Note: the PDK is modified. The flow below ran on IHP SG13G2 with a modified .lib file, in which the cells' delays, pin capacitances and power were randomly rescaled. The results are therefore not those of the original IHP SG13G2. The other PDK files (.lef, .gds, wire RC) are unchanged.

<file path="src/rtl/alu_op_sequencer.sv">
// alu_op_sequencer
// Command-driven sequencer for the 4-bit combinational ALU. Accepts
// LOAD / EXEC / MUL / READ commands over a valid/ready handshake, drives the
// ALU operands, keeps the result in a 4-bit accumulator and returns each
// result over a second valid/ready handshake.
// MUL is a shift-and-add over MUL_STEPS (fixed at 4) ALU add/pass cycles.
// Optional feature macro: ALU_SEQ_ZERO_FLAG_EN adds the rsp_zero output.
// All ALU drive signals and response outputs come straight from registers;
// cmd_ready is the registered ready gated low while reset is asserted.

module alu_op_sequencer #(
  parameter int MUL_STEPS = 4
) (
  input  logic       clk,
  input  logic       reset,
  input  logic       cmd_valid,
  output logic       cmd_ready,
  input  logic [1:0] cmd_op,
  input  logic [3:0] cmd_sel,
  input  logic [3:0] cmd_data,
  output logic [3:0] alu_x,
  output logic [3:0] alu_y,
  output logic [3:0] alu_select,
  input  logic [3:0] alu_out,
  input  logic       alu_c_out,
  output logic       rsp_valid,
  input  logic       rsp_ready,
  output logic [3:0] rsp_data,
  output logic       rsp_carry,
`ifdef ALU_SEQ_ZERO_FLAG_EN
  output logic       rsp_zero,
`endif
  output logic [3:0] acc
);

  typedef enum logic [1:0] {
    ST_IDLE = 2'b00,
    ST_EXEC = 2'b01,
    ST_MUL  = 2'b10,
    ST_RESP = 2'b11
  } state_t;

  localparam logic [1:0] OP_LOAD  = 2'b00;
  localparam logic [1:0] OP_EXEC  = 2'b01;
  localparam logic [1:0] OP_MUL   = 2'b10;
  localparam logic [1:0] OP_READ  = 2'b11;

  localparam logic [3:0] SEL_PASS = 4'b0000;  // out = x
  localparam logic [3:0] SEL_ADD  = 4'b0010;  // out = x + y

  // Index of the final multiply step (elaboration-time constant).
  localparam logic [1:0] LAST_STEP = 2'(MUL_STEPS - 1);

  // Ripple increment of the 2-bit step counter built from half adders.
  function automatic logic [1:0] step_inc(input logic [1:0] s);
    logic c0;
    c0 = s[0];
    step_inc = {s[1] ^ c0, s[0] ^ 1'b1};
  endfunction

  // Multiplicand shifted left by the step index, truncated to 4 bits (wiring only).
  function automatic logic [3:0] mcand_shift(input logic [3:0] m, input logic [1:0] sh);
    case (sh)
      2'b00:   mcand_shift = m;
      2'b01:   mcand_shift = {m[2:0], 1'b0};
      2'b10:   mcand_shift = {m[1:0], 2'b00};
      2'b11:   mcand_shift = {m[0], 3'b000};
      default: mcand_shift = m;
    endcase
  endfunction

  state_t     state_r, state_nxt_s;
  logic [3:0] acc_r, acc_nxt_s;
  logic       carry_r, carry_nxt_s;
  logic [3:0] mcand_r, mcand_nxt_s;
  logic [3:0] mplier_r, mplier_nxt_s;
  logic [1:0] step_r, step_nxt_s;
  // During MUL, alu_x_r doubles as the partial product P.
  logic [3:0] alu_x_r, alu_x_nxt_s;
  logic [3:0] alu_y_r, alu_y_nxt_s;
  logic [3:0] alu_sel_r, alu_sel_nxt_s;
  logic       rsp_valid_r, rsp_valid_nxt_s;
  logic [3:0] rsp_data_r, rsp_data_nxt_s;
  logic       rsp_carry_r, rsp_carry_nxt_s;
  logic       cmd_ready_r, cmd_ready_nxt_s;
  logic [1:0] step_up_s;
  logic       carry_sticky_s;
`ifdef ALU_SEQ_ZERO_FLAG_EN
  logic       rsp_zero_r, rsp_zero_nxt_s;
`endif

  assign step_up_s      = step_inc(step_r);
  assign carry_sticky_s = carry_r | alu_c_out;

  // Next-state, next-operand and next-response decode for every state.
  always_comb begin
    state_nxt_s     = state_r;
    acc_nxt_s       = acc_r;
    carry_nxt_s     = carry_r;
    mcand_nxt_s     = mcand_r;
    mplier_nxt_s    = mplier_r;
    step_nxt_s      = step_r;
    alu_x_nxt_s     = alu_x_r;
    alu_y_nxt_s     = alu_y_r;
    alu_sel_nxt_s   = alu_sel_r;
    rsp_valid_nxt_s = rsp_valid_r;
    rsp_data_nxt_s  = rsp_data_r;
    rsp_carry_nxt_s = rsp_carry_r;
    cmd_ready_nxt_s = 1'b0;

    case (state_r)
      ST_IDLE: begin
        if (cmd_valid && cmd_ready_r) begin
          case (cmd_op)
            OP_LOAD: begin
              acc_nxt_s       = cmd_data;
              carry_nxt_s     = 1'b0;
              alu_x_nxt_s     = cmd_data;
              alu_y_nxt_s     = 4'b0000;
              alu_sel_nxt_s   = SEL_PASS;
              rsp_valid_nxt_s = 1'b1;
              rsp_data_nxt_s  = cmd_data;
              rsp_carry_nxt_s = 1'b0;
              state_nxt_s     = ST_RESP;
            end
            OP_READ: begin
              rsp_valid_nxt_s = 1'b1;
              rsp_data_nxt_s  = acc_r;
              rsp_carry_nxt_s = carry_r;
              state_nxt_s     = ST_RESP;
            end
            OP_EXEC: begin
              alu_x_nxt_s   = acc_r;
              alu_y_nxt_s   = cmd_data;
              alu_sel_nxt_s = cmd_sel;
              state_nxt_s   = ST_EXEC;
            end
            OP_MUL: begin
              mcand_nxt_s   = acc_r;
              mplier_nxt_s  = cmd_data;
              step_nxt_s    = 2'b00;
              carry_nxt_s   = 1'b0;
              alu_x_nxt_s   = 4'b0000;
              alu_y_nxt_s   = acc_r;
              alu_sel_nxt_s = cmd_data[0] ? SEL_ADD : SEL_PASS;
              state_nxt_s   = ST_MUL;
            end
            default: begin
              cmd_ready_nxt_s = 1'b1;
            end
          endcase
        end else begin
          cmd_ready_nxt_s = 1'b1;
        end
      end

      ST_EXEC: begin
        acc_nxt_s       = alu_out;
        carry_nxt_s     = alu_c_out;
        alu_x_nxt_s     = alu_out;
        alu_y_nxt_s     = 4'b0000;
        alu_sel_nxt_s   = SEL_PASS;
        rsp_valid_nxt_s = 1'b1;
        rsp_data_nxt_s  = alu_out;
        rsp_carry_nxt_s = alu_c_out;
        state_nxt_s     = ST_RESP;
      end

      ST_MUL: begin
        carry_nxt_s = carry_sticky_s;
        if (step_r == LAST_STEP) begin
          acc_nxt_s       = alu_out;
          alu_x_nxt_s     = alu_out;
          alu_y_nxt_s     = 4'b0000;
          alu_sel_nxt_s   = SEL_PASS;
          rsp_valid_nxt_s = 1'b1;
          rsp_data_nxt_s  = alu_out;
          rsp_carry_nxt_s = carry_sticky_s;
          state_nxt_s     = ST_RESP;
        end else begin
          step_nxt_s    = step_up_s;
          alu_x_nxt_s   = alu_out;
          alu_y_nxt_s   = mcand_shift(mcand_r, step_up_s);
          alu_sel_nxt_s = mplier_r[step_up_s] ? SEL_ADD : SEL_PASS;
        end
      end

      ST_RESP: begin
        if (rsp_ready) begin
          rsp_valid_nxt_s = 1'b0;
          cmd_ready_nxt_s = 1'b1;
          state_nxt_s     = ST_IDLE;
        end else begin
          rsp_valid_nxt_s = 1'b1;
        end
      end

      default: begin
        rsp_valid_nxt_s = 1'b0;
        cmd_ready_nxt_s = 1'b1;
        state_nxt_s     = ST_IDLE;
      end
    endcase
  end

`ifdef ALU_SEQ_ZERO_FLAG_EN
  // Zero flag follows the response that will be presented next cycle.
  always_comb begin
    rsp_zero_nxt_s = 1'b0;
    if (rsp_valid_nxt_s && (rsp_data_nxt_s == 4'b0000)) begin
      rsp_zero_nxt_s = 1'b1;
    end else begin
      rsp_zero_nxt_s = 1'b0;
    end
  end

  // Zero flag register.
  always_ff @(posedge clk or posedge reset) begin
    if (reset) begin
      rsp_zero_r <= 1'b0;
    end else begin
      rsp_zero_r <= rsp_zero_nxt_s;
    end
  end

  assign rsp_zero = rsp_zero_r;
`endif

  // State, datapath and output registers; reset discards any operation in flight.
  always_ff @(posedge clk or posedge reset) begin
    if (reset) begin
      state_r     <= ST_IDLE;
      acc_r       <= 4'b0000;
      carry_r     <= 1'b0;
      mcand_r     <= 4'b0000;
      mplier_r    <= 4'b0000;
      step_r      <= 2'b00;
      alu_x_r     <= 4'b0000;
      alu_y_r     <= 4'b0000;
      alu_sel_r   <= SEL_PASS;
      rsp_valid_r <= 1'b0;
      rsp_data_r  <= 4'b0000;
      rsp_carry_r <= 1'b0;
      cmd_ready_r <= 1'b1;
    end else begin
      state_r     <= state_nxt_s;
      acc_r       <= acc_nxt_s;
      carry_r     <= carry_nxt_s;
      mcand_r     <= mcand_nxt_s;
      mplier_r    <= mplier_nxt_s;
      step_r      <= step_nxt_s;
      alu_x_r     <= alu_x_nxt_s;
      alu_y_r     <= alu_y_nxt_s;
      alu_sel_r   <= alu_sel_nxt_s;
      rsp_valid_r <= rsp_valid_nxt_s;
      rsp_data_r  <= rsp_data_nxt_s;
      rsp_carry_r <= rsp_carry_nxt_s;
      cmd_ready_r <= cmd_ready_nxt_s;
    end
  end

  assign cmd_ready  = cmd_ready_r & ~reset;
  assign alu_x      = alu_x_r;
  assign alu_y      = alu_y_r;
  assign alu_select = alu_sel_r;
  assign rsp_valid  = rsp_valid_r;
  assign rsp_data   = rsp_data_r;
  assign rsp_carry  = rsp_carry_r;
  assign acc        = acc_r;

endmodule

</file>
<file path="config.mk">
export PLATFORM = ihp-sg13g2
export DESIGN_NAME = alu_op_sequencer
export DESIGN_NICKNAME = d
export VERILOG_FILES = /design/src/rtl/alu_op_sequencer.sv
export SDC_FILE = /design/constraint.sdc
export NUM_CORES = 1
export LEC_CHECK = 0
export CAP_MARGIN = 20
export CORE_MARGIN = 20
export CORE_UTILIZATION = 56
export CTS_BUF_LIST = sg13g2_buf_4
export DETAILED_ROUTE_END_ITERATION = 8
export DONT_BUFFER_PORTS = 1
export GPL_ROUTABILITY_DRIVEN = 0
export GPL_TIMING_DRIVEN = 1
export LIB_FILES = /design/modified/sg13g2_stdcell_typ_1p20V_25C.lib
export PLACE_DENSITY_LB_ADDON = 0.1
export SETUP_SLACK_MARGIN = 0.02
export SYNTH_ARGS = -nofsm -noshare
export SYNTH_HDL_FRONTEND = slang
export SYNTH_SLANG_ARGS = --single-unit
</file>
<file path="constraint.sdc">
create_clock -name clk -period 3 [get_ports clk]
set_clock_uncertainty 0.1 [all_clocks]
set_input_delay 0.15 -clock clk [delete_from_list [all_inputs] [get_ports clk]]
set_output_delay 0.15 -clock clk [all_outputs]
set_load 0.03 [all_outputs]
</file>
<file path="ihp-sg13g2_excerpts/config.mk">
# Some lines of ihp-sg13g2/config.mk
# The design's config.mk overrides what is set with ?=.
export DONT_USE_CELLS += \
sg13g2_lgcp_1 \
sg13g2_sighold \
sg13g2_slgcp_1 \
sg13g2_dfrbp_2
export IO_PLACER_V ?= Metal2
export IO_PLACER_H ?= Metal3
export CORE_MARGIN ?= 17.5
export PLACE_DENSITY ?= 0.65
export MIN_ROUTING_LAYER    ?= Metal2
export MAX_ROUTING_LAYER    ?= Metal5
</file>
<file path="ihp-sg13g2_excerpts/tech.lef">
# Some lines of ihp-sg13g2/lef/sg13g2_tech.lef
LAYER Metal1
  TYPE ROUTING ;
  DIRECTION HORIZONTAL ;
  PITCH 0.42 ;
  WIDTH 0.16 ;
END Metal1
LAYER Metal2
  TYPE ROUTING ;
  DIRECTION VERTICAL ;
  PITCH 0.48 ;
  WIDTH 0.20 ;
END Metal2
LAYER Metal3
  TYPE ROUTING ;
  DIRECTION HORIZONTAL ;
  PITCH 0.42 ;
  WIDTH 0.20 ;
END Metal3
LAYER Metal4
  TYPE ROUTING ;
  DIRECTION VERTICAL ;
  PITCH 0.48 ;
  WIDTH 0.20 ;
END Metal4
LAYER Metal5
  TYPE ROUTING ;
  DIRECTION HORIZONTAL ;
  PITCH 0.42 ;
  WIDTH 0.20 ;
END Metal5
# Some lines of ihp-sg13g2/lef/sg13g2_stdcell.lef
SITE CoreSite
  CLASS CORE ;
  SIZE 0.48 BY 3.78 ;
END CoreSite
</file>
<file path="ihp-sg13g2_excerpts/setRC.tcl">
# Some lines of ihp-sg13g2/setRC.tcl
# Resistance in kohm and capacitance in pF, per um of wire. Final timing uses extracted values instead.
set_layer_rc -layer Metal2 -resistance 2.53519E-03 -capacitance 1.69121E-04
set_layer_rc -layer Metal3 -resistance 1.54329E-03 -capacitance 1.82832E-04
set_layer_rc -layer Metal4 -resistance 6.31424E-04 -capacitance 1.66454E-04
set_layer_rc -layer Metal5 -resistance 6.84051E-04 -capacitance 8.57431E-05
set_wire_rc -signal -resistance 2.07259E-03 -capacitance 1.73072E-04
set_wire_rc -clock -resistance 2.48603E-03 -capacitance 1.44812E-04
</file>
<file path="ihp-sg13g2_excerpts/modified/cells.lib">
/* modified .lib: these are not the original PDK's values */
/* Excerpt of the modified library that the flow read. It holds, for a selection of cell families,
   the type with the most instances after synthesis (run 1). Some cells of the worst setup path
   after synthesis (run 1) are included. Delay tables are given for some arcs of that path, cut to
   the rows and columns near its slews and loads. Where several tables fit an arc's edges, the
   slowest sets its delay; tables that set no delay on this path are left out. The other tables are
   samples, cut to their first index points. Other cells, attributes and tables are omitted. */
/* /design/modified/sg13g2_stdcell_typ_1p20V_25C.lib (modified) */
library (sg13g2_stdcell_typ_1p20V_25C) {
  delay_model : table_lookup;
  capacitive_load_unit (1,pf);
  leakage_power_unit : "1pW";
  time_unit : "1ns";
  voltage_unit : "1V";
  input_threshold_pct_fall : 50;
  input_threshold_pct_rise : 50;
  nom_voltage : 1.2;
  output_threshold_pct_fall : 50;
  output_threshold_pct_rise : 50;
  slew_lower_threshold_pct_fall : 20;
  slew_lower_threshold_pct_rise : 20;
  slew_upper_threshold_pct_fall : 80;
  slew_upper_threshold_pct_rise : 80;
  power_lut_template (POWER_7x7ds1) {
    variable_1 : input_transition_time;
    variable_2 : total_output_net_capacitance;
  }
  lu_table_template (TIMING_DELAY_7x7ds1) {
    variable_1 : input_net_transition;
    variable_2 : total_output_net_capacitance;
  }
  power_lut_template (passive_POWER_7x1ds1) {
    variable_1 : input_transition_time;
  }
  cell (sg13g2_a21oi_1) {
    area : 9.072;
    cell_leakage_power : 144.241;
    pin (Y) {
      direction : "output";
      function : "!((A1*A2)+B1)";
      max_capacitance : 0.3;
    }
    pin (A1) {
      direction : "input";
      capacitance : 0.00449074;
    }
    pin (A2) {
      direction : "input";
      capacitance : 0.00454374;
    }
    pin (B1) {
      direction : "input";
      capacitance : 0.00428865;
    }
  }
  cell (sg13g2_a21oi_2) {
    area : 14.5152;
    pin (Y) {
      direction : "output";
      function : "!((A1*A2)+B1)";
      max_capacitance : 0.6;
      timing () {
        related_pin : "B1";
        timing_sense : negative_unate;
        timing_type : combinational;
        when : "(A1 * !A2)";
        cell_rise (TIMING_DELAY_7x7ds1) {
          index_1 ("0.0186, 0.0966, 0.174");
          index_2 ("0.001, 0.0468");
          values ( \
            "0.0446211, 0.19669", \
            "0.0733203, 0.235802", \
            "0.0900975, 0.273432" \
          );
        }
      }
    }
    pin (A1) {
      direction : "input";
      capacitance : 0.00866143;
    }
    pin (A2) {
      direction : "input";
      capacitance : 0.00905962;
    }
    pin (B1) {
      direction : "input";
      capacitance : 0.00840376;
    }
  }
  cell (sg13g2_and2_1) {
    area : 9.072;
    cell_leakage_power : 242.194;
    pin (X) {
      direction : "output";
      function : "(A*B)";
      max_capacitance : 0.3;
      timing () {
        related_pin : "A";
        timing_sense : positive_unate;
        timing_type : combinational;
        cell_rise (TIMING_DELAY_7x7ds1) {
          index_1 ("0.0186, 0.0966, 0.174");
          index_2 ("0.001, 0.0234, 0.039");
          values ( \
            "0.0623196, 0.126977, 0.168058", \
            "0.092578, 0.15815, 0.19916", \
            "0.112434, 0.178783, 0.220005" \
          );
        }
      }
    }
    pin (A) {
      direction : "input";
      capacitance : 0.00246628;
    }
    pin (B) {
      direction : "input";
      capacitance : 0.00246004;
    }
  }
  cell (sg13g2_buf_16) {
    area : 45.36;
    pin (X) {
      direction : "output";
      function : "A";
      max_capacitance : 4.8;
      timing () {
        related_pin : "A";
        timing_sense : positive_unate;
        timing_type : combinational;
        cell_rise (TIMING_DELAY_7x7ds1) {
          index_1 ("0.0186, 0.0966, 0.174");
          index_2 ("0.001, 0.3744");
          values ( \
            "0.0565293, 0.131241", \
            "0.0945461, 0.170464", \
            "0.119206, 0.19716" \
          );
        }
      }
    }
    pin (A) {
      direction : "input";
      capacitance : 0.0197779;
    }
  }
  cell (sg13g2_buf_2) {
    area : 9.072;
    cell_leakage_power : 248.717;
    pin (X) {
      direction : "output";
      function : "A";
      max_capacitance : 0.6;
    }
    pin (A) {
      direction : "input";
      capacitance : 0.00303834;
    }
  }
  cell (sg13g2_buf_4) {
    area : 14.5152;
    pin (X) {
      direction : "output";
      function : "A";
      max_capacitance : 1.2;
      timing () {
        related_pin : "A";
        timing_sense : positive_unate;
        timing_type : combinational;
        cell_rise (TIMING_DELAY_7x7ds1) {
          index_1 ("0.0186, 0.0966");
          index_2 ("0.001, 0.0936");
          values ( \
            "0.0715713, 0.147937", \
            "0.113688, 0.191248" \
          );
        }
        cell_fall (TIMING_DELAY_7x7ds1) {
          index_1 ("0.0186, 0.0966");
          index_2 ("0.001, 0.0936, 0.156");
          values ( \
            "0.063069, 0.127912, 0.16368", \
            "0.100844, 0.166706, 0.202631" \
          );
        }
      }
    }
    pin (A) {
      direction : "input";
      capacitance : 0.00429449;
    }
  }
  cell (sg13g2_dfrbpq_1) {
    area : 48.9888;
    cell_leakage_power : 602.409;
    pin (Q) {
      direction : "output";
      function : "IQ";
      max_capacitance : 0.3;
      timing () {
        related_pin : "CLK";
        timing_sense : non_unate;
        timing_type : rising_edge;
        cell_fall (TIMING_DELAY_7x7ds1) {
          index_1 ("0.0186, 0.0966");
          index_2 ("0.001, 0.0234");
          values ( \
            "0.175885, 0.238395", \
            "0.218759, 0.281412" \
          );
        }
      }
    }
    pin (CLK) {
      direction : "input";
      capacitance : 0.00387755;
      internal_power () {
        rise_power (passive_POWER_7x1ds1) {
          index_1 ("0.0186, 0.0966, 0.174");
          values ( \
            "0.0144713, 0.0139653, 0.0139998" \
          );
        }
      }
    }
    pin (D) {
      direction : "input";
      capacitance : 0.00198747;
    }
    pin (RESET_B) {
      direction : "input";
      capacitance : 0.00712132;
    }
    ff (IQ,IQN) {
      clear : "RESET_B'";
      clocked_on : "CLK";
      next_state : "D";
    }
  }
  cell (sg13g2_inv_1) {
    area : 5.4432;
    cell_leakage_power : 86.3144;
    pin (Y) {
      direction : "output";
      function : "!(A)";
      max_capacitance : 0.3;
      timing () {
        related_pin : "A";
        timing_sense : negative_unate;
        timing_type : combinational;
        cell_rise (TIMING_DELAY_7x7ds1) {
          index_1 ("0.0186, 0.0966, 0.174");
          index_2 ("0.001, 0.0234");
          values ( \
            "0.0240607, 0.0993294", \
            "0.0466051, 0.149033", \
            "0.0578674, 0.188405" \
          );
        }
      }
    }
    pin (A) {
      direction : "input";
      capacitance : 0.00361299;
    }
  }
  cell (sg13g2_mux2_1) {
    area : 18.144;
    cell_leakage_power : 421.24;
    pin (X) {
      direction : "output";
      function : "(!S*A0)+(S*A1)";
      max_capacitance : 0.3;
      timing () {
        related_pin : "S";
        timing_sense : negative_unate;
        timing_type : combinational;
        when : "(A0 * !A1)";
        cell_fall (TIMING_DELAY_7x7ds1) {
          index_1 ("0.0186, 0.0966");
          index_2 ("0.001, 0.0234, 0.039");
          values ( \
            "0.163556, 0.241527, 0.284157", \
            "0.202951, 0.280836, 0.32361" \
          );
        }
      }
      internal_power () {
        related_pin : "S";
        rise_power (POWER_7x7ds1) {
          index_1 ("0.0186, 0.0966, 0.174");
          index_2 ("0.001, 0.0234");
          values ( \
            "0.0123444, 0.012862", \
            "0.0122202, 0.0127116", \
            "0.0121778, 0.0125728" \
          );
        }
      }
    }
    pin (A0) {
      direction : "input";
      capacitance : 0.00272494;
    }
    pin (A1) {
      direction : "input";
      capacitance : 0.00282692;
    }
    pin (S) {
      direction : "input";
      capacitance : 0.0049493;
    }
  }
  cell (sg13g2_nand2b_1) {
    area : 9.072;
    cell_leakage_power : 173.634;
    pin (Y) {
      direction : "output";
      function : "!(!A_N*B)";
      max_capacitance : 0.3;
      timing () {
        related_pin : "A_N";
        timing_sense : positive_unate;
        timing_type : combinational;
        cell_rise (TIMING_DELAY_7x7ds1) {
          index_1 ("0.0186, 0.0966, 0.174");
          index_2 ("0.001, 0.0234");
          values ( \
            "0.0635497, 0.143427", \
            "0.104238, 0.184812", \
            "0.1299, 0.21121" \
          );
        }
      }
    }
    pin (A_N) {
      direction : "input";
      capacitance : 0.00251124;
    }
    pin (B) {
      direction : "input";
      capacitance : 0.00338841;
    }
  }
  cell (sg13g2_nor2_1) {
    area : 7.2576;
    cell_leakage_power : 157.555;
    pin (Y) {
      direction : "output";
      function : "!(A+B)";
      max_capacitance : 0.3;
      timing () {
        related_pin : "A";
        timing_sense : negative_unate;
        timing_type : combinational;
        cell_rise (TIMING_DELAY_7x7ds1) {
          index_1 ("0.0186, 0.0966");
          index_2 ("0.001, 0.0234, 0.039");
          values ( \
            "0.039431, 0.162542, 0.246934", \
            "0.061674, 0.191798, 0.276474" \
          );
        }
      }
    }
    pin (A) {
      direction : "input";
      capacitance : 0.00370963;
    }
    pin (B) {
      direction : "input";
      capacitance : 0.00356125;
    }
  }
  cell (sg13g2_o21ai_1) {
    area : 9.072;
    cell_leakage_power : 178.562;
    pin (Y) {
      direction : "output";
      function : "!((A1+A2)*B1)";
      max_capacitance : 0.3;
      timing () {
        related_pin : "A1";
        timing_sense : negative_unate;
        timing_type : combinational;
        cell_rise (TIMING_DELAY_7x7ds1) {
          index_1 ("0.0186, 0.0966, 0.174");
          index_2 ("0.001, 0.0234");
          values ( \
            "0.0775361, 0.259407", \
            "0.110604, 0.296997", \
            "0.132105, 0.329167" \
          );
        }
      }
      internal_power () {
        related_pin : "B1";
        rise_power (POWER_7x7ds1) {
          index_1 ("0.0186, 0.0966");
          index_2 ("0.001, 0.0234");
          values ( \
            "0.00189875, 0.00247455", \
            "0.0017268, 0.00220992" \
          );
        }
      }
    }
    pin (A1) {
      direction : "input";
      capacitance : 0.00377614;
    }
    pin (A2) {
      direction : "input";
      capacitance : 0.00374147;
    }
    pin (B1) {
      direction : "input";
      capacitance : 0.00359479;
    }
  }
  cell (sg13g2_or2_1) {
    area : 9.072;
    cell_leakage_power : 163.151;
    pin (X) {
      direction : "output";
      function : "(A+B)";
      max_capacitance : 0.3;
      timing () {
        related_pin : "A";
        timing_sense : positive_unate;
        timing_type : combinational;
        cell_fall (TIMING_DELAY_7x7ds1) {
          index_1 ("0.0186, 0.0966");
          index_2 ("0.001, 0.0234");
          values ( \
            "0.135383, 0.229769", \
            "0.178248, 0.273835" \
          );
        }
      }
    }
    pin (A) {
      direction : "input";
      capacitance : 0.00241938;
    }
    pin (B) {
      direction : "input";
      capacitance : 0.00225118;
    }
  }
  cell (sg13g2_xnor2_1) {
    area : 14.5152;
    cell_leakage_power : 409.011;
    pin (Y) {
      direction : "output";
      function : "!(A^B)";
      max_capacitance : 0.3;
      timing () {
        related_pin : "A";
        timing_sense : non_unate;
        timing_type : combinational;
        cell_rise (TIMING_DELAY_7x7ds1) {
          index_1 ("0.0186, 0.0966, 0.174");
          index_2 ("0.001, 0.0234");
          values ( \
            "0.0473246, 0.162181", \
            "0.0712859, 0.190167", \
            "0.0861711, 0.214339" \
          );
        }
      }
    }
    pin (A) {
      direction : "input";
      capacitance : 0.00601532;
    }
    pin (B) {
      direction : "input";
      capacitance : 0.00544449;
    }
  }
}
</file>
(results with the modified .lib)
* Yosys cells after proc, flatten, opt, wreduce, memory -nomap -nowiden
Cells that the tools add are included.
** Storage, ports and cells
- Word-level logic and storage cells :: 105
- Flip-flop bits (word level) :: 36
** Cells by class
- Muxes and demuxes :: 47
- Eq/ne operators :: 20
- Reduce and logical (&&, ||, !) cells :: 19
- Magnitude comparators :: 1
- Bitwise gates (word level) :: 5
** Operators by type and width (number)
- 4-bit one-hot mux with 3 select lines :: 7
- 4-bit two-way mux :: 8
- 2-bit two-way mux :: 9
- 3-bit AND reduction :: 6
- 4-bit one-hot mux with 2 select lines :: 2
- 4-bit one-hot mux with 4 select lines :: 1
- 2-bit equality test, second input constant :: 7
- 2-bit != test, second input constant :: 6
- 4-bit AND reduction :: 3
- 1-bit two-way mux :: 11
- 2-bit one-hot mux with 4 select lines :: 1
- 2-bit by 1-bit equality test with 1-bit output, second input constant :: 3
- 2-bit logical NOT :: 3
- 1-bit one-hot mux with 3 select lines :: 2
- 2-bit one-hot mux with 3 select lines :: 1
- 2-bit OR reduction :: 3
- 2-bit by 1-bit != test with 1-bit output, second input constant :: 2
- 4-bit by 1-bit != test with 1-bit output, second input constant :: 1
- 1-bit one-hot mux with 2 select lines :: 2
- 1-bit one-hot mux with 4 select lines :: 1
- 2-bit one-hot mux with 2 select lines :: 1
- 2-bit nonzero test :: 2
- 2-bit by 3-bit < comparator with 1-bit output, second input constant :: 1
- 3-bit by 1-bit != test with 1-bit output, second input constant :: 1
- 7 further kinds :: 8

* Depth between registers and ports, before layout
Gate-level depths: netlist (run 1).
- Word-level depth :: 6
- Mapped depth :: 8
- Gate-level depth less buffers :: 4

* Worst setup path before layout (run 1)
No wires, ideal clock.
- Kind :: register to register
- From :: register state_r[0]
- To :: register alu_sel_r[0] (netlist: alu_select[0])
- Cell stages (with the launch flop) :: 9
- Setup slack :: 1557 ps
- Data required time :: 2757 ps
- Library setup time :: 143 ps
- Clock period less this slack :: 1443 ps
- Arrival time :: 1199 ps
- Path through :: dfrbpq_1 > buf_16 > or2_1 > buf_4 > a21oi_2 > or2_1 > buf_4 > buf_16 > mux2_1
** On the way
- Longest elaborated chain between the ends :: 3
- Elaborated cells between the ends (all ways) :: 8
- Those cells by class :: 4 x eq/ne; 1 x mux; 3 x reduce/logical
** Ends and longest elaborated chain
- start: declaration :: RTL line 72 : state_t state_r, state_nxt_s;
- start signal: assignment :: RTL line 246 : state_r <= state_nxt_s;
- 2-bit logical NOT, or another cell as far along :: RTL line 111 : case (state_r)
- 4-bit by 1-bit != test with 1-bit output (no line), or another cell as far along
- 3-bit AND reduction (no line)
- end signal: assignment :: RTL line 254 : alu_sel_r <= alu_sel_nxt_s;
- end: declaration :: RTL line 81 : logic [3:0] alu_sel_r, alu_sel_nxt_s;
Parallel ways exist; a longest one is shown, timed or not.
A chain may end at the register's enable or synchronous reset.

* Final worst setup path (run 1)
Ends and elaborated chain as after synthesis.

* The excerpt's cells in the synthesized netlist (run 1)
** Instances and area
- mux2_1 :: number 38, area 689.5 sq um
- dfrbpq_1 :: number 34, area 1665.6 sq um
- o21ai_1 :: number 15, area 136.1 sq um
- a21oi_1 :: number 14, area 127.0 sq um
- nor2_1 :: number 9, area 65.3 sq um
- and2_1 :: number 6, area 54.4 sq um
- nand2b_1 :: number 6, area 54.4 sq um
- buf_2 :: number 5, area 45.4 sq um
- inv_1 :: number 5, area 27.2 sq um
- or2_1 :: number 4, area 36.3 sq um
- buf_4 :: number 3, area 43.5 sq um
- buf_16 :: number 2, area 90.7 sq um
- a21oi_2 :: number 1, area 14.5 sq um
- xnor2_1 :: number 1, area 14.5 sq um
- types not in the excerpt (14) :: number 41, area 460.7 sq um
- total :: number 184, area 3525.2 sq um

* Cell delays on the worst setup path before layout (run 1)
No wires, ideal clock.
** Launch
- Kind :: register to register
- Clock arrival at the launching flip-flop :: 0.0000 ns
** Arcs
- dfrbpq_1 :: pins CLK to Q, edges rise to fall, slew at the input 0.0000 ns, output load 0.0194 pF, arc delay 0.2171 ns, output arrival 0.2171 ns
- buf_16 :: pins A to X, edges fall to fall, slew at the input 0.0768 ns, output load 0.0401 pF, arc delay 0.0988 ns, output arrival 0.3159 ns
- or2_1 :: pins A to X, edges fall to fall, slew at the input 0.0256 ns, output load 0.0041 pF, arc delay 0.1524 ns, output arrival 0.4683 ns
- buf_4 :: pins A to X, edges fall to fall, slew at the input 0.0466 ns, output load 0.0275 pF, arc delay 0.0953 ns, output arrival 0.5635 ns
- a21oi_2 :: pins B1 to Y, edges fall to rise, slew at the input 0.0368 ns, output load 0.0212 pF, arc delay 0.1193 ns, output arrival 0.6829 ns
- or2_1 :: pins B to X, edges rise to rise, slew at the input 0.1283 ns, output load 0.0045 pF, arc delay 0.1540 ns, output arrival 0.8369 ns
- buf_4 :: pins A to X, edges rise to rise, slew at the input 0.0477 ns, output load 0.0301 pF, arc delay 0.1114 ns, output arrival 0.9483 ns
- buf_16 :: pins A to X, edges rise to rise, slew at the input 0.0482 ns, output load 0.0455 pF, arc delay 0.0799 ns, output arrival 1.0282 ns
- mux2_1 :: pins S to X, edges rise to fall, slew at the input 0.0268 ns, output load 0.0020 pF, arc delay 0.1712 ns, output arrival 1.1994 ns
** At the end point
- Arrival time :: 1.1994 ns
- Data required time :: 2.7569 ns
- Setup slack :: 1.5575 ns

(results with the modified .lib)
==> results of run 1 <==
[worst max-delay path, delay by kind of cell, from the launching register on]
kind                   cells  cell delay, ps
and+or+nand+nor            2             630
buffers and inverters      2             390
DFF                        1             240
muxes                      1             230
AOI/OAI and AO/OA          1             200
[logic make-up (layout without fill, tap and decap cells)]
| logic type | Yosys count | after routing | share of synthesized area, % |
|---|---|---|---|
| compound gates | 44 | 44 | 13.0 |
| xor+xnor | 2 | 2 | 0.824 |
| buf+inv | 16 | 36 | 6.07 |
| flops | 34 | 34 | 47.2 |
| mux | 38 | 38 | 19.6 |
| simple gates | 50 | 50 | 13.3 |
[metal layers]
metal	wire, µm	part of all wire (%)
Metal2	3240	50
Metal3	2960	46
Metal4	230	3.6
Metal5	0	0
[layout make-up]
type / instances / area [µm²] / share of cell area, %
clock buffer: 15 / 218 / 5.86
multi-input combinational: 134 / 1650 / 44.3
sequential: 34 / 1670 / 44.8
inverter: 5 / 27.2 / 0.732
timing repair buffer: 16 / 161 / 4.34
[where the power goes]
group          internal [W]  switching (W)
registers           0.00118       0.000228
logic              0.000398       0.000315
clock network      0.000223       0.000135
[per-stage QoR]
stage               power [W]  instances  hold slack (ps)  instance area (µm²)  worst slack (ps)
floorplan             0.00208        184              189                 3530              1510
global placement      0.00212        184              201                 3420              1180
CTS                   0.00249        203            0.919                 3700              1110
global route          0.00258        204             22.8                 3720               964
finish                0.00248        204             35.2                 3720              1090
detailed placement    0.00213        184              207                 3420              1130
[worst paths after layout]
check | start | to | slack (ps)
min in group asynchronous | reset | state_r[0] | 250
max in group asynchronous | reset | mcand_r[2] | 1960
worst min-delay path | cmd_sel[2] | alu_select[2] | 40
worst max register to register | state_r[0] | alu_select[0] | 1090
worst min register to register | mplier_r[2] | mplier_r[2] | 280
worst max-delay path | state_r[0] | alu_select[0] | 1090
[flip-flops by register name, indices dropped and copies added (netlist names)]
name	cells
acc	4
alu_select	4
alu_x	4
alu_y	4
carry_r	1
cmd_ready_r	1
mcand_r	3
mplier_r	3
rsp_carry	1
rsp_data	4
rsp_valid	1
state_r	2
step_r	2
[placed cells by master, fill, tap and decap left out, types with 2 or more instances in the layout]
master         netlist  routed
a21o_1               5       5
a21oi_1             14      14
a221oi_1             5       5
a22oi_1              4       4
and2_1               6       6
buf_1                1      11
buf_4                3      15
dfrbpq_1            34      34
dlygate4sd3_1        0       5
inv_1                5       5
mux2_1              38      38
nand2_1              4       4
nand2b_1             6       6
nand3_1              2       2
nand3b_1             5       5
nor2_1               9       9
nor2_2               2       2
nor2b_1              5       5
nor2b_2              2       2
nor4_1               3       3
o21ai_1             15      15
or2_1                4       4
[cells in the mapped netlist, types with 2 or more instances]
library cell / number / area [µm²]
or2_1: 4 / 36.3
a221oi_1: 5 / 72.6
nor2b_1: 5 / 45.4
and2_1: 6 / 54.4
mux2_1: 38 / 689
nor2_2: 2 / 21.8
a21oi_1: 14 / 127
buf_16: 2 / 90.7
inv_1: 5 / 27.2
dfrbpq_1: 34 / 1670
nor2b_2: 2 / 25.4
a21o_1: 5 / 63.5
nand2_1: 4 / 29.0
nand2b_1: 6 / 54.4
nand3_1: 2 / 18.1
nand3b_1: 5 / 63.5
buf_4: 3 / 43.5
nor2_1: 9 / 65.3
o21ai_1: 15 / 136
nor4_1: 3 / 32.7
buf_2: 5 / 45.4
a22oi_1: 4 / 43.4
[timing repair]
| item | 4_1_cts | 5_1_grt |
|---|---|---|
| hold buffers | 4 | 1 |
| hold endpoints to repair | 4 | 1 |
| endpoints found under the setup margin | 0 | 0 |
==> metrics.yaml, run 1 <==
nWellTaps: 0
die_w_um: 119
grt_usage_pct: 6.45
final_util_pct: 62.5
status: "completed"
syn_nets: 203
clkTransAtPathRegs_ps: 50
initial_utilization_pct: 59.2
drc_errors: 0
vias: 1397
slew_viol_final: 0
min_path_cells: 2
wirelength_mm: 6.43
cts_buffers: 9
min_path_type: "in -> reg"
post-route-period-util_pct: 63.7
cp_max_fo: 7
htree_levels: 3
use_metal3_pct: 10.2
viasPerCell: 6.85
fanout_violations: 0
max_freq_ghz: 0.523
cp.required_ps: 2990
syn2layout_area_growth_pct: 5.46
grt_max_degree: 13
num_rows: 20
postSynthCellCount: 184
ir_worst_vdd_mv: 4.53
crit_slowest_cell: "or2_1"
power_density_nw_per_um2: 666
cts_sinks: 34
grt_pass1_vias: 1405
critPathMaxStageDelay_ps: 320
root_buffer: "buf_4"
tightest_slew_ps: 617
dp_hpwl_mm: 5.03
finalHoldViolations: 0
cts.path.max_buffers: 2
critPathCaptureType: "flop"
n_antenna_cell: 0
grt-ovfl-total: 0
tritoncts: "done"
synthesis.area_um2: 3530
routedWlPerCell_um: 31.5
synth.distinct_cells: 28
yosys_warnings: 1
synthFlopType: "dfrbpq_1"
postCtsSetupBuffers: 0
post-route-min-period_ps: 1910
worstPathArrival_ps: 1910
drt_iter0_markers: 70
finalSetupViolations: 0
gr-usage-metal4_pct: 0
total_leakage_power_nw: 315
antenna_left: 0
setup_tns_ps: 0
fillCellCount: 313
ys_ff_latch: 34
port_buffers: 0
path_class: "reg -> reg"
final_nets: 219
rsz0062_at_grt: "no"
boundaryPins: 42
relSlewSlack_pct: 75.4
max_cap_viol_count: 0
startpoint_type: "flop"
clk_latency_ps: 230
layout-drive-gt1-share_pct: 10.3
first_pass_iters: 4
post_cts_resized: 0
core-area_um2: 5950
busiest_layer: "Metal2"
die_y_um: 119
ys_seq_area_share_pct: 47.2
cp_cell_sequence: "buf_1, or2_1, a21oi_2, or2_1, buf_1, mux2_1"
dieArea_um2: 14200
avgSynthCellArea_um2: 19.2
grt_use_metal2_pct: 16.4
grt_pass1_wl_mm: 9.80
antenna_found_initial: 0
reg2reg_depth: 6
Note: power is estimated with default switching activity, not from simulation.
==> inputs of run 2 (changes only) <==
Settings changed: ABC_AREA set to 1.
Clock period 3 ns to 1.8 ns, I/O delays scaled along.
(results with the modified .lib)
==> metrics.yaml, run 2 <==
viasPerCell: 5.93
wl_metal2_mm: 3.62
post-route-min-period_ps: 1580
yosys.area_share.simple_pct: 35.0
die_y_um: 119
clkTransAtPathRegs_ps: 50
layout-drive-gt1-share_pct: 6.69
core-area_um2: 5990
path_class: "reg -> reg"
path_buf_inv: 1
synthXorXnorAreaFrac_pct: 0.821
synth.largest_area_cell: "dfrbpq_1"
critPathCaptureType: "flop"
boundaryPins: 42
antenna_left: 0
synth_comb_area_leader: "simple AND/OR/NAND/NOR gates"
first_pass_iters: 4
htree_levels: 3
n_antenna_cell: 0
rsz0062_at_grt: "no"
cts.path.max_buffers: 2
startpoint_type: "flop"
avgSynthCellArea_um2: 13.3
fanout_violations: 0
final_nets: 315
relSlewSlack_pct: 87.4
fillCellCount: 317
worstPathArrival_ps: 1570
drt_iter0_markers: 88
clkPwrFrac_pct: 13.3
layout_setup_ws_ps: 223
ir_worst_vdd_mv: 7.90
power_density_nw_per_um2: 1080
die_w_um: 119
rr_endpoint: "rsp_data[0]"
dr_wl_metal3_mm: 3.04
final_cell_mix: "nor2_1, nand2_1, dfrbpq_1"
p_switching_w: 0.00146
ys_ff_latch: 35
grt-ovfl-total: 0
cts_buffers: 9
pwr-share-seq_pct: 57.7
finalSetupViolations: 0
total_leakage_power_nw: 282
cp_max_fo: 8
cpMostUsedCell: "nand2_1"
min_path_cells: 4
setup_tns_ps: 0
synthFlopType: "dfrbpq_1"
synth_compound_area_share_pct: 8.98
clk_latency_ps: 240
syn_nets: 285
hp-start: "alu_out[1]"
muxShareOfSynthArea_pct: 0
grt_usage_pct: 7.27
wirelength_mm: 7.01
vias: 1772
yosysMostFrequentCell: "nor2_1"
synth_area_leaders: "dfrbpq_1, nor2_1, nand2_1"
postSynthCellCount: 266
dp_hpwl_mm: 5.53
status: "completed"
crit_slowest_cell: "dfrbpq_1"
whs_ps: 18.7
dpl_worst_slack_ps: 232
initial_utilization_pct: 59.1
switching_share_pct: 34.1
min_path_type: "in -> reg"
max_freq_ghz: 0.634
grt_max_degree: 9
combPwrFrac_pct: 29.0
reg2reg_slack_ps: 220
layout_commonest_cell: "nor2_1"
num_rows: 20
port_buffers: 0
yosys_warnings: 1
synthesis.area_um2: 3540
yosys-top-cells-count: "nor2_1, nand2_1, dfrbpq_1"
ff_latch_area_um2: 1710
final_util_pct: 66.1
critPathMaxStageDelay_ps: 320
tightest_slew_ps: 316
power.internal_w: 0.00282
tritoncts: "done"
hold_end: "alu_x[1]"
r2r_start: "step_r[1]"
dr_wl_metal4_um: 350
post-route-period-util_pct: 87.6
dr.max_layer_used: "Metal4"
cp_cell_sequence: "nand2_1, nand2_1, inv_1, nor2_1, nand3_1, nand2_1, nand2_1"
dieArea_um2: 14300
grt_pass1_vias: 1777
root_buffer: "buf_4"
routedWlPerCell_um: 23.5
synth.distinct_cells: 20
crit_family: "simple AND/OR/NAND/NOR gates"
ys_seq_area_share_pct: 48.5
grt_pass1_wl_mm: 11.2
multi_input_area_um2: 1590
nWellTaps: 0
syn2layout_area_growth_pct: 11.9
finalHoldViolations: 0
slew_viol_final: 0
post_cts_resized: 0
instances_no_fill: 299
cts_sinks: 35
cp.required_ps: 1800
max_cap_viol_count: 0
yosys.area.top_type_share_pct: 48.5
dp_cells: 276
reg2reg_depth: 7
antenna_found_initial: 0
drc_errors: 0
==> run 2: changes by cell type after synthesis, sizes merged, moves of 6 or more <==
cell   before  now
nand3       2    8
nand2       5   40
mux2       38    0
buf        11    5
inv         5   33
nor2       11   70
nor3        0   25
==> run 2: metal layers <==
layer	vias up	track usage (%)
Metal3	52	10.7
Metal5	-	0
Metal2	774	19.6
Metal1	946	-
Metal4	0	0
==> run 2: cells by family after synthesis <==
kind of cell,Yosys count
flip-flops,35
AND/OR/NAND/NOR,156
AO/OA/AOI/OAI,35
XOR/XNOR,2
buffers and inverters,38
==> run 2: area by class of cell <==
cell class                 count  area share (%)
sequential                    35            43.3
clock buffer                  14            5.14
inverter                      33            4.54
timing repair buffer          24            6.92
multi-input combinational    193            40.1
==> run 2: power by group through the flow <==
stage	clock network [W]	registers (W)	logic (W)
floorplan	0	0.00243	0.000955
global placement	0	0.00251	0.00121
detailed placement	0	0.00251	0.00122
CTS	0.000579	0.00249	0.00124
global route	0.000612	0.00252	0.00140
finish	0.000570	0.00247	0.00124
==> run 2: stage by stage <==
step                total power [W]  instance area, µm²
finish                      0.00428                3960
CTS                         0.00431                3960
global placement            0.00372                3610
global route                0.00453                3960
floorplan                   0.00338                3540
detailed placement          0.00373                3610
==> run 2: worst min-delay path: cells and delay by family <==
family / cells / cell delay [ps]
AND/OR/NAND/NOR: 3 / 170
AO/OA/AOI/OAI: 1 / 50
==> run 2: worst max path at each step <==
stage                     slack (ps)           to  cells past startpoint  startpoint
after global placement           240  rsp_data[0]                      7   step_r[1]
after detailed placement         230  rsp_data[1]                      7   step_r[1]
after global routing              60  rsp_data[2]                      7   step_r[1]
final                            220  rsp_data[0]                      7   step_r[1]
after CTS                        220  rsp_data[0]                      7   step_r[1]
after floorplan                  340       acc[0]                      1       reset
==> run 2: repair_timing <==
item                                   4_1_cts  5_1_grt
hold buffers                                 9        0
endpoints found under the hold margin       10        0
setup buffers                                0        0
==> inputs of run 3 (changes only) <==
Clock period 1.8 ns to 1.7 ns, I/O delays scaled along.
(results with the modified .lib)
==> metrics.yaml, run 3 (synthesized netlist as in run 2, its figures left out) <==
final_cell_area_um2: 4010
min_path_cells: 4
critPathCaptureType: "flop"
syn2layout_area_growth_pct: 13.5
die_y_um: 119
core-area_um2: 5990
tritoncts: "done"
cp_max_fo: 6
viasPerCell: 5.93
hp-start: "alu_out[3]"
antenna_left: 0
dp_hpwl_mm: 5.53
worstPathArrival_ps: 1510
cts_sinks: 35
finalSetupViolations: 0
grt_pass1_vias: 1886
port_buffers: 0
setup_tns_ps: 0
first_pass_iters: 4
clkPwrFrac_pct: 13.5
relSlewSlack_pct: 86.0
antenna_found_initial: 0
final_cell_mix: "nor2_1, nand2_1, dfrbpq_1"
tightest_slew_ps: 351
power.internal_w: 0.00299
pwr-share-seq_pct: 57.1
n_antenna_cell: 0
boundaryPins: 42
reg2reg_depth: 7
path_buf_inv: 1
ir_worst_vdd_mv: 16.7
rr_endpoint: "rsp_data[0]"
wirelength_mm: 7.17
num_rows: 20
cp_cell_sequence: "inv_1, nor2_1, nand2_1, nand2_1, nor3_1, nand2_1, nand2_1"
fanout_violations: 0
die_w_um: 119
post-route-period-util_pct: 88.8
dieArea_um2: 14300
layout_setup_ws_ps: 190
cpMostUsedCell: "nand2_1"
critPathMaxStageDelay_ps: 320
routedWlPerCell_um: 23.4
layout_commonest_cell: "nor2_1"
vias: 1815
drc_errors: 0
switching_share_pct: 34.4
min_path_type: "in -> reg"
r2r_start: "state_r[1]"
final_util_pct: 67.0
htree_levels: 3
status: "completed"
grt_max_degree: 9
power_density_nw_per_um2: 1140
nWellTaps: 0
max_freq_ghz: 0.662
clk_latency_ps: 240
final_nets: 322
cts.path.max_buffers: 2
grt-ovfl-total: 0
startpoint_type: "flop"
finalHoldViolations: 0
grt_pass1_wl_mm: 11.8
root_buffer: "buf_4"
crit_family: "simple AND/OR/NAND/NOR gates"
clkTransAtPathRegs_ps: 50
post-route-min-period_ps: 1510
path_class: "reg -> reg"
drt_iter0_markers: 92
crit_slowest_cell: "nor3_1"
grt_usage_pct: 7.62
initial_utilization_pct: 59.1
hold_end: "alu_x[3]"
cts_buffers: 9
cp.required_ps: 1700
slew_viol_final: 0
rsz0062_at_grt: "no"
total_leakage_power_nw: 283
place_area_um2: 3630
max_cap_viol_count: 0
dpl_worst_slack_ps: 177
p_switching_w: 0.00157
layout-drive-gt1-share_pct: 7.52
combPwrFrac_pct: 29.4
cp-startpoint: "state_r[1]"
reg2reg_slack_ps: 190
run 3: how the worst max path moves through the flow:
stage	cells past startpoint	to	slack, ps
final	7	rsp_data[0]	190
after global routing	7	rsp_data[0]	40
after global placement	8	rsp_data[0]	230
after CTS	8	rsp_data[3]	180
after floorplan	1	acc[0]	240
after detailed placement	8	rsp_data[2]	180
run 3: area by class of cell:
type | count | area (µm²)
clock buffers | 14 | 203
flip-flops and latches | 35 | 1710
multi-input cells | 193 | 1590
fillers | 307 | 1970
repair buffers | 31 | 330
inverters | 33 | 180
run 3: power groups by stage:
stage          sequential, W  clock (W)  combinational (W)
5_1_grt              0.00265   0.000667            0.00152
4_1_cts              0.00262   0.000624            0.00131
6_report             0.00261   0.000615            0.00134
2_1_floorplan        0.00257          0            0.00101
3_5_place_dp         0.00264          0            0.00129
3_3_place_gp         0.00263          0            0.00127
run 3: tightest hold or removal path, cell delays in order:
cell and delay (ps):
nor2_1 50, nor2_1 40, o21ai_1 60, nand2_1 60
run 3: stage by stage:
stage	power (W)	hold WS (ps)	std cells
final	0.00456	8.10	306
after global routing	0.00484	2.81	306
after CTS	0.00455	3.07	305
after detailed placement	0.00393	122	281
after global placement	0.00390	117	281
after floorplan	0.00358	115	266
run 3: timing repair:
| action | CTS | global route |
|---|---|---|
| setup buffers | 0 | 1 |
| hold endpoints to repair | 11 | 0 |
| endpoints found under the setup margin | 0 | 5 |
| resized for setup | 0 | 0 |
| hold buffers | 10 | 0 |
run 3: layer usage:
metal	vias up	track usage [%]	wire length, µm
Metal1	952	-	-
Metal2	830	19.5	3840
Metal3	30	11.9	3130
Metal4	3	0	162
Metal5	-	0	39
